`src/rtl/banner_scroller.sv`:
```
// banner_scroller: message buffer and 4-digit glyph scroller
// feeding the seven-segment display-mux/decoder stage.
module banner_scroller #(
  parameter int         MAX_LEN    = 32,
  parameter int         TICK_DIV   = 25000000,
  parameter logic [3:0] BLANK_CODE = 4'h6,
  parameter int         LEN_W      = $clog2(MAX_LEN + 1)
) (
  input  logic             clock,
  input  logic             reset,
  input  logic             clear,
  input  logic             wr_valid,
  input  logic [3:0]       wr_code,
  input  logic             wr_last,
  output logic             wr_ready,
  input  logic             scroll_en,
  output logic [3:0]       digit0,
  output logic [3:0]       digit1,
  output logic [3:0]       digit2,
  output logic [3:0]       digit3,
  output logic [LEN_W-1:0] msg_len,
  output logic             scrolling,
  output logic             wrap_pulse
);

  localparam int PTR_W = (MAX_LEN > 1) ? $clog2(MAX_LEN) : 1;
  localparam int CNT_W = (TICK_DIV > 1) ? $clog2(TICK_DIV) : 1;

  typedef enum logic [1:0] {
    EMPTY,
    LOAD,
    SCROLL
  } state_t;

  state_t           state;
  logic [3:0]       mem [MAX_LEN];
  logic [PTR_W-1:0] rd_ptr;
  logic [CNT_W-1:0] tick;
  logic [LEN_W-1:0] len_inc;
  logic             accept;
  logic             tick_end;
  logic             rd_last;

  assign wr_ready = (state != SCROLL) && !clear;
  assign accept   = wr_valid && wr_ready;
  assign len_inc  = msg_len + LEN_W'(1);
  assign tick_end = (tick == CNT_W'(TICK_DIV - 1));
  assign rd_last  = (LEN_W'(rd_ptr) == msg_len - LEN_W'(1));

  // Glyph storage; appends at the current length, never reset.
  always_ff @(posedge clock) begin
    if (!reset && accept) begin
      mem[msg_len[PTR_W-1:0]] <= wr_code;
    end
  end

  // Load/scroll state machine with registered display outputs.
  always_ff @(posedge clock) begin
    if (reset || clear) begin
      state      <= EMPTY;
      msg_len    <= '0;
      tick       <= '0;
      rd_ptr     <= '0;
      wrap_pulse <= 1'b0;
      scrolling  <= 1'b0;
      digit0     <= BLANK_CODE;
      digit1     <= BLANK_CODE;
      digit2     <= BLANK_CODE;
      digit3     <= BLANK_CODE;
    end else begin
      wrap_pulse <= 1'b0;
      unique case (state)
        EMPTY, LOAD: begin
          if (accept) begin
            msg_len <= len_inc;
            if (wr_last || len_inc == LEN_W'(MAX_LEN)) begin
              state     <= SCROLL;
              scrolling <= 1'b1;
              tick      <= '0;
              rd_ptr    <= '0;
            end else begin
              state <= LOAD;
            end
          end
        end
        SCROLL: begin
          if (scroll_en) begin
            if (tick_end) begin
              tick       <= '0;
              digit0     <= digit1;
              digit1     <= digit2;
              digit2     <= digit3;
              digit3     <= mem[rd_ptr];
              rd_ptr     <= rd_last ? '0 : rd_ptr + PTR_W'(1);
              wrap_pulse <= rd_last;
            end else begin
              tick <= tick + CNT_W'(1);
            end
          end
        end
        default: begin
          state     <= EMPTY;
          scrolling <= 1'b0;
        end
      endcase
    end
  end

endmodule

```
`config.mk`:
```
export PLATFORM = asap7
export DESIGN_NAME = banner_scroller
export DESIGN_NICKNAME = d
export VERILOG_FILES = /design/src/rtl/banner_scroller.sv
export SDC_FILE = /design/constraint.sdc
export NUM_CORES = 1
export LEC_CHECK = 0
export ABC_CLOCK_PERIOD_IN_PS = 520
export BUFFER_PORTS_ARGS = -buffer_cell BUFx2_ASAP7_75t_R
export CAP_MARGIN = 20
export CORE_ASPECT_RATIO = 1.25
export CORE_UTILIZATION = 65
export CORNER = BC
export CTS_CLUSTER_SIZE = 16
export DETAILED_ROUTE_END_ITERATION = 10
export GPL_TIMING_DRIVEN = 1
export PLACE_DENSITY = 0.85
export SLEW_MARGIN = 20
export SYNTH_ARGS = -nofsm -noshare
export SYNTH_HDL_FRONTEND = slang
export SYNTH_SLANG_ARGS = --single-unit
```
`constraint.sdc`:
```
# times in ps, capacitances in fF
create_clock -name clock -period 520 [get_ports clock]
set_input_delay 104 -clock clock [delete_from_list [all_inputs] [get_ports clock]]
set_output_delay 104 -clock clock [all_outputs]
set_load 1 [all_outputs]
```
==> results of run 1 <==
==> final timing paths <==
kind                           from  slack [ps]                      to
max          rd_ptr[0]$_SDFFE_PP0P_         143  digit3[1]$_SDFFE_PP1P_
max reg2reg  rd_ptr[0]$_SDFFE_PP0P_         143  digit3[1]$_SDFFE_PP1P_
min reg2reg  digit3[0]$_SDFFE_PP0P_          44  digit3[0]$_SDFFE_PP0P_
min          digit3[0]$_SDFFE_PP0P_          44  digit3[0]$_SDFFE_PP0P_
==> area by class of cell <==
| cell class | instances | area, sq um | share of cell area |
|---|---|---|---|
| Clock buffer | 27 | 5.76 | 0.0423 |
| Clock inverter | 5 | 0.452 | 0.00332 |
| Inverter | 79 | 3.46 | 0.0254 |
| Multi-Input combinational cell | 702 | 66.8 | 0.491 |
| Sequential cell | 184 | 53.7 | 0.394 |
| Tap cell | 116 | 3.38 | 0.0248 |
| Timing Repair Buffer | 36 | 2.65 | 0.0195 |
==> kinds of logic after synthesis <==
kind of cell | count (synthesis) | share of synthesized area
xor gates and xnor gates | 22 | 0.0276
DFF | 184 | 0.416
buffers and inverters | 147 | 0.0655
and+or+nand+nor | 406 | 0.284
AOI/OAI and AO/OA | 274 | 0.207
==> power by group <==
part           total, mW  switching (mW)  internal, mW
Combinational     0.0642          0.0308        0.0333
Clock              0.518           0.202         0.317
Sequential         0.560          0.0101         0.549
==> layer usage <==
metal,share of wire,track usage,up-vias
M7,0,0.000433,-
M6,0.00042,0.000733,0
M5,0.020,0.0270,2
M4,0.10,0.0223,43
M3,0.51,0.235,522
M2,0.36,0.264,4671
M1,-,-,3451
==> worst reg2reg max path: cells and delay by family, from the launching register on <==
kind | cells | stage delay, ps
buffers and inverters | 1 | 108
AND/OR/NAND/NOR | 5 | 91
flip-flops | 1 | 88
AO/OA/AOI/OAI | 1 | 87
==> flip-flops by register name, summed over array words and instances, names as in the netlist <==
name,cells
digit3,4
scrolling,1
mem,128
rd_ptr,5
wrap_pulse,1
digit2,4
digit0,4
digit1,4
state,2
msg_len,6
tick,25
==> cells in the final DEF, fill, tap and decap left out, types with 36 or more instances in the layout <==
cell type	n
OA211x2	48
BUFx2	36
AND2x2	58
NAND2x1	62
AO21x1	187
DFFHQNx1	183
AND3x1	46
INVx1	79
OR3x1	39
NOR2x1	149
==> flow_summary.toml, run 1 <==
[outcome]
status = "finished, final reports clean"

[power]
p_per_area_nw_per_um2 = 8390
power.total_mw = 1.14
leakage_nw = 90.0
ir_drop_uv = 3270

[placed_design]
place_area_sq_um = 130
gp_congestion = 0.580
placed_cells = 1117
dpl_worst_slack_ps = 152
dp_hpwl_mm = 1.60
numPortBuffers = 34

[drt]
finalWirelength_mm = 2.40
first_pass_iters = 4
wl_m2_microns = 874
wl_m3_mm = 1.22
antenna_left = 0
drcViolationCount = 0
routed-via-count = 8689
avgRoutedWirePerCell_microns = 2.09
drt-initial-drc-count = 257
viasPerCell = 7.56
routed-wl-m4_microns = 250

[grt]
grt_overflow = 0
grt_usage = 0.113
first_global_vias = 7882
grt_max_degree = 49
grt_pass1_wl_mm = 3.84

[setup_path]
crit_family = "buffers and inverters"
reg2reg_depth = 7
required_ps = 579
crit_path_start_kind = "register"
crit_type = "register to register"
path_buf_inv = 1
crit_chain = "INVx1, OA211x2, OR3x1, AND3x1, OR3x1, AND4x1, OR3x1"
arrival_ps = 435
cp_slowest_stage_delay_ps = 107
critical_path_depth = 7
cp-end-kind = "register"
cp_common_cell = "OR3x1"
slowest_stage = "INVx1"
critPathMaxFanout = 40

[floorplan]
core_sq_um = 196
die_w_microns = 14.6
die_h_microns = 17.7
ioPinCount = 35
row_count = 58
start_util = 0.657
dieArea_sq_um = 259

[final_layout]
drive_gt1_frac = 0.216
fillers = 1021
fin_util = 0.694
diodes = 0
final_cells = 1149
postLayoutCellArea_sq_um = 136
nNetsFinal = 1030
syn_to_final_growth_pct = 5.64

[timing]
slew_viol_final = 0
skew_ps = 4.31
setup_tns_ps = 0
rsz0062_at_grt = "false"
finalHoldWorstSlack_ps = 44.0
min_period_over_period = 0.724
finalSetupViolations = 0
timing.fmax_mhz = 2660
period_minus_slack_ps = 377
slew-limit-headroom = 0.312
fin_ws_ps = 143
worstMarginPinSlew_ps = 220
finalHoldViolCount = 0

[synth]
synthDistinctLibCells = 31
yosysTopAreaCellShare = 0.416
ys_seq_area_frac = 0.416
synth_commonest_cells = "AO21x1, DFFHQNx1, NOR2x1"
synthFlopType = "DFFHQNx1"
syn-num-nets = 1043
synth_top_cells_by_area = "DFFHQNx1, AO21x1, NOR2x1"
synthArstFlopShare = 0
ys.warnings.count = 1
syn_avg_cell_area_sq_um = 0.125
synth_largest_area_cell = "DFFHQNx1"
synthesis.area_sq_um = 129
synth_seq_cells = 184
synth.most_common_cell = "AO21x1"
synth_cells = 1033

[clock_network]
insertion_delay_ps = 63
cts_setup_buffers = 0
clock_sinks = 184
clk_pin_slew_worst_paths_ps = 13
cts_tree = "done"
cts_buffers = 17
hold_buffers = 0
clock-root-buffer = "BUFx4"
clockBufferDepth = 2
cts_resized = 0
htree_levels = 4

[flow_run]
cap_violations = 0

[hold_path]
hold_path_class = "register to register"
min_path_cells = 2
Power figures use the tool's default switching activity.
==> inputs of run 2 (changes only) <==
Settings changed: ABC_CLOCK_PERIOD_IN_PS 520 to 380, CORE_UTILIZATION 65 to 62, PLACE_DENSITY 0.85 to 0.82.
Clock period 520 ps to 380 ps, I/O delays scaled along.
==> flow_summary.toml, run 2 (same netlist as run 1, synthesis figures left out) <==
[final_layout]
nNetsFinal = 1038
diodes = 0
largest_reg_flops = 128
syn_to_final_growth_pct = 6.68
layout_commonest_cell = "AO21x1"
drive_gt1_frac = 0.222
final_cell_mix = "AO21x1, DFFHQNx1, NOR2x1, INVx1, NAND2x1"

[setup_path]
slowest_stage = "OR4x1"
cp_common_cell = "OR4x1"
cp_slowest_stage_delay_ps = 51
arrival_ps = 343
critPathMaxFanout = 13
crit_family = "simple AND/OR/NAND/NOR gates"
required_ps = 435
path_buf_inv = 0
crit_chain = "OR3x2, OR4x1, AO32x1, OR4x1, OR4x1, XOR2x2, AND2x4"
crit_type = "register to register"
crit_path_start_kind = "register"
cp-end-kind = "register"

[timing]
timing.fmax_mhz = 3480
worstMarginPinSlew_ps = 181
min_period_over_period = 0.757
skew_ps = 5.18
setup_tns_ps = 0
period_minus_slack_ps = 288
finalSetupViolations = 0
slew-limit-headroom = 0.434
rsz0062_at_grt = "false"
finalHoldViolCount = 0
slew_viol_final = 0
fin_ws_ps = 92.3

[clock_network]
insertion_delay_ps = 64
cts_setup_buffers = 0
clock-root-buffer = "BUFx4"
clockBufferDepth = 2
clk_pin_slew_worst_paths_ps = 13
clock_sinks = 184
cts_tree = "done"
cts_resized = 0
cts_buffers = 17
hold_buffers = 0
htree_levels = 4

[drt]
first_pass_iters = 4
drcViolationCount = 0
avgRoutedWirePerCell_microns = 2.02
routed-via-count = 8676
antenna_left = 0
drt-initial-drc-count = 265
viasPerCell = 7.49
finalWirelength_mm = 2.34

[floorplan]
die_h_microns = 18.1
die_w_microns = 14.9
dieArea_sq_um = 270
core_sq_um = 205
start_util = 0.630
ioPinCount = 35
row_count = 59

[power]
p_int_mw = 1.22
swShare = 0.220
power.switching_uw = 346
seq_power_share = 0.486
power_frac_clock = 0.457
p_per_area_nw_per_um2 = 11400
power.total_mw = 1.57
ir_drop_uv = 3570
leakage_nw = 91.4
combPwrFrac = 0.056

[grt]
first_global_vias = 7756
grt_use_m2 = 0.253
m3_usage = 0.222
busiest_layer = "M2"
grt_overflow = 0
grt_usage = 0.107
grt_pass1_wl_mm = 3.79
m4_usage = 0.0241
grt_max_degree = 87

[placed_design]
gp_congestion = 0.592
dpl_worst_slack_ps = 72.4
dp_hpwl_mm = 1.55
numPortBuffers = 34

[hold_path]
hold_path_class = "input pin to register"

[flow_run]
cap_violations = 0

[outcome]
status = "finished, final reports clean"
[run 2: cell count changes in the layout (fill, tap and decap cells not counted), sizes merged]
cell,change
BUF,+6
CKINVDC,+2
[run 2: area by class of cell]
class	instances	area (sq um)
clock buffer	25	5.53
clock inverter	7	1.15
fill	1057	67.2
inverter	79	3.46
multi-input combinational	702	66.8
sequential	184	53.7
tap	118	3.44
timing repair buffer	44	3.47
[run 2: final timing paths]
check / startpoint / to / slack (ps) / cells after the start
min reg2reg: digit3[3]$_SDFFE_PP0P_ / digit3[3]$_SDFFE_PP0P_ / 44 / 2
max reg2reg: msg_len[2]$_SDFFE_PP0P_ / tick[21]$_SDFFE_PP0P_ / 92 / 7
min: clear / state[0]$_SDFFE_PP0P_ / 36 / 3
max: msg_len[2]$_SDFFE_PP0P_ / tick[21]$_SDFFE_PP0P_ / 92 / 7
[run 2: tightest hold or removal path: stages]
cell and delay, ps:
BUFx2 14, OAI21x1 7, AND4x1 13
[run 2: power groups by stage]
stage                     combinational, mW  clock [mW]  sequential [mW]
after floorplan                      0.0792           0            0.788
after global routing                 0.0925       0.744            0.765
final                                0.0882       0.719            0.764
after detailed placement             0.0876           0            0.789
after global placement               0.0869           0            0.790
after CTS                            0.0881       0.723            0.765
[run 2: through the flow]
| step | cell area (sq um) | instances | util | hold WS [ps] |
|---|---|---|---|---|
| global route | 138 | 1159 | 0.672 | 33.1 |
| finish | 138 | 1159 | 0.672 | 36.0 |
| detailed placement | 131 | 1127 | 0.639 | 43.0 |
| CTS | 138 | 1159 | 0.672 | 34.1 |
| global placement | 131 | 1127 | 0.639 | 42.7 |
| floorplan | 129 | 1033 | - | 41.8 |
[run 2: routing by layer]
| layer | wire, microns | part of all wire |
|---|---|---|
| M6 | 0 | 0 |
| M2 | 922 | 0.39 |
| M7 | 0 | 0 |
| M5 | 32 | 0.014 |
| M4 | 218 | 0.093 |
| M3 | 1170 | 0.50 |
==> inputs of run 3 (changes only) <==
Settings changed: ABC_AREA from default to 1, ABC_CLOCK_PERIOD_IN_PS 380 to 290, CORE_UTILIZATION 62 to 63, PLACE_DENSITY 0.82 to 0.83.
Clock period 380 ps to 290 ps, I/O delays scaled along.
==> flow_summary.toml, run 3 <==
[drt]
wl_m2_mm = 1.01
drcViolationCount = 0
wl_m3_mm = 1.50
highest_layer = "M5"
drt-initial-drc-count = 214
finalWirelength_mm = 2.76
routed-via-count = 9688
routed-wl-m4_microns = 208
viasPerCell = 7.19
avgRoutedWirePerCell_microns = 2.05
antenna_left = 0
first_pass_iters = 3

[timing]
timing.fmax_mhz = 4050
period_minus_slack_ps = 247
skew_ps = 5.12
worstMarginPinSlew_ps = 106
slew-limit-headroom = 0.669
finalSetupViolations = 0
finalHoldViolCount = 0
rsz0062_at_grt = "false"
slew_viol_final = 0
setup_tns_ps = 0
finalHoldWorstSlack_ps = 21.7
min_period_over_period = 0.851

[grt]
first_global_vias = 9126
grt_usage = 0.115
grt_pass1_wl_mm = 4.47
grt_max_degree = 56
grt_overflow = 0

[synth]
synth_top_cells_by_area = "DFFHQNx1, NOR2x1, NAND2x1"
synth_cells = 1186
synthDistinctLibCells = 34
ys.warnings.count = 1
synth_commonest_cells = "NOR2x1, DFFHQNx1, NAND2x1"
syn-num-nets = 1196
synth.most_common_cell = "NOR2x1"
synth_seq_cells = 184
synthesis.area_sq_um = 147
yosysTopAreaCellShare = 0.364
synth_largest_area_cell = "DFFHQNx1"
synthFlopType = "DFFHQNx1"
synthArstFlopShare = 0
syn_avg_cell_area_sq_um = 0.124
ys_seq_area_frac = 0.364

[floorplan]
start_util = 0.636
die_w_microns = 15.7
ioPinCount = 35
core_sq_um = 231
dieArea_sq_um = 299
die_h_microns = 19.1
row_count = 63

[setup_path]
crit_family = "compound AO/OA/AOI/OAI gates"
reg2reg_depth = 9
crit_type = "register to register"
crit_path_start_kind = "register"
crit_chain = "INVx6, NAND2x2, NOR2x2, INVx2, OAI21x1, OAI21x1, OA21x2, INVx1, NOR3x1"
critPathMaxFanout = 11
cp_slowest_stage_delay_ps = 58
cp-end-kind = "register"
r2r-start = "state[1]$_SDFFE_PP0P_"
r2r_setup_slack_ps = 43
arrival_ps = 298
required_ps = 341
slowest_stage = "DFFHQNx1"
cp_common_cell = "OAI21x1"
path_buf_inv = 3
regToRegEndpoint = "tick[24]$_SDFFE_PP0P_"

[final_layout]
nNetsFinal = 1218
final_cell_mix = "NOR2x1, DFFHQNx1, NAND2x1, INVx1, OA21x2"
fin_util = 0.683
final_cells = 1347
fillers = 1142
drive_gt1_frac = 0.229
syn_to_final_growth_pct = 7.31
layout_commonest_cell = "NOR2x1"
largest_reg_flops = 128
diodes = 0

[clock_network]
insertion_delay_ps = 65
cts_tree = "done"
cts_resized = 0
htree_levels = 4
cts_setup_buffers = 0
clk_pin_slew_worst_paths_ps = 14
hold_buffers = 0
clock_sinks = 184
clock-root-buffer = "BUFx4"
clockBufferDepth = 2
cts_buffers = 17

[placed_design]
dp_hpwl_mm = 1.99
gp_congestion = 0.614
placed_cells = 1315
numPortBuffers = 34

[power]
power.total_mw = 1.99
p_per_area_nw_per_um2 = 12600
ir_drop_uv = 5820
leakage_nw = 105

[hold_path]
min_path_cells = 2
holdCritStartpoint = "wr_code[1]"
hold_path_class = "input pin to register"
min_to = "mem[27][1]$_DFFE_PP_"

[outcome]
status = "finished, final reports clean"

[flow_run]
cap_violations = 0
run 3: worst max path at each step:
stage,from,end,slack [ps],cells past startpoint
after detailed placement,state[1]$_SDFFE_PP0P_,tick[24]$_SDFFE_PP0P_,47,9
final,state[1]$_SDFFE_PP0P_,tick[24]$_SDFFE_PP0P_,43,9
after global routing,state[1]$_SDFFE_PP0P_,tick[24]$_SDFFE_PP0P_,32,9
after CTS,state[1]$_SDFFE_PP0P_,tick[24]$_SDFFE_PP0P_,45,9
after floorplan,state[1]$_SDFFE_PP0P_,tick[23]$_SDFFE_PP0P_,75,11
after global placement,state[1]$_SDFFE_PP0P_,tick[24]$_SDFFE_PP0P_,51,9
run 3: cells by family after synthesis:
logic type	synth area share
AO/OA/AOI/OAI	0.251
XOR/XNOR	0.0142
buffers and inverters	0.0724
flip-flops	0.364
AND/OR/NAND/NOR	0.298
run 3: cell type report:
| type | count | area [sq um] | area share |
|---|---|---|---|
| Clock buffer | 23 | 4.99 | 0.0316 |
| Timing Repair Buffer | 62 | 5.04 | 0.0319 |
| Clock inverter | 9 | 2.08 | 0.0132 |
| Inverter | 124 | 5.61 | 0.0355 |
| Multi-Input combinational cell | 819 | 82.9 | 0.525 |
| Tap cell | 126 | 3.67 | 0.0233 |
| Sequential cell | 184 | 53.7 | 0.340 |
run 3: worst reg2reg max path: stages (launching register included):
cell,delay [ps]
DFFHQNx1,58
INVx6,15
NAND2x2,19
NOR2x2,17
INVx2,16
OAI21x1,12
OAI21x1,14
OA21x2,38
INVx1,32
NOR3x1,13
run 3: layer usage:
| metal | vias up | global-route usage |
|---|---|---|
| M4 | 43 | 0.0204 |
| M5 | 0 | 0.0183 |
| M6 | 0 | 0 |
| M3 | 476 | 0.261 |
| M7 | - | 0 |
| M2 | 5302 | 0.252 |
| M1 | 3867 | - |
run 3: where the power goes:
group	switching (mW)	total [mW]	internal (mW)
Combinational	0.0574	0.0936	0.0362
Sequential	0.00717	0.976	0.968
Clock	0.408	0.920	0.512
Total	0.472	1.99	1.52
run 3: through the flow:
stage | instance area (sq um) | worst slack, ps
after floorplan | 147 | 75.4
after global placement | 151 | 50.5
after detailed placement | 151 | 46.6
after CTS | 158 | 44.9
after global routing | 158 | 32.3
final | 158 | 43.2
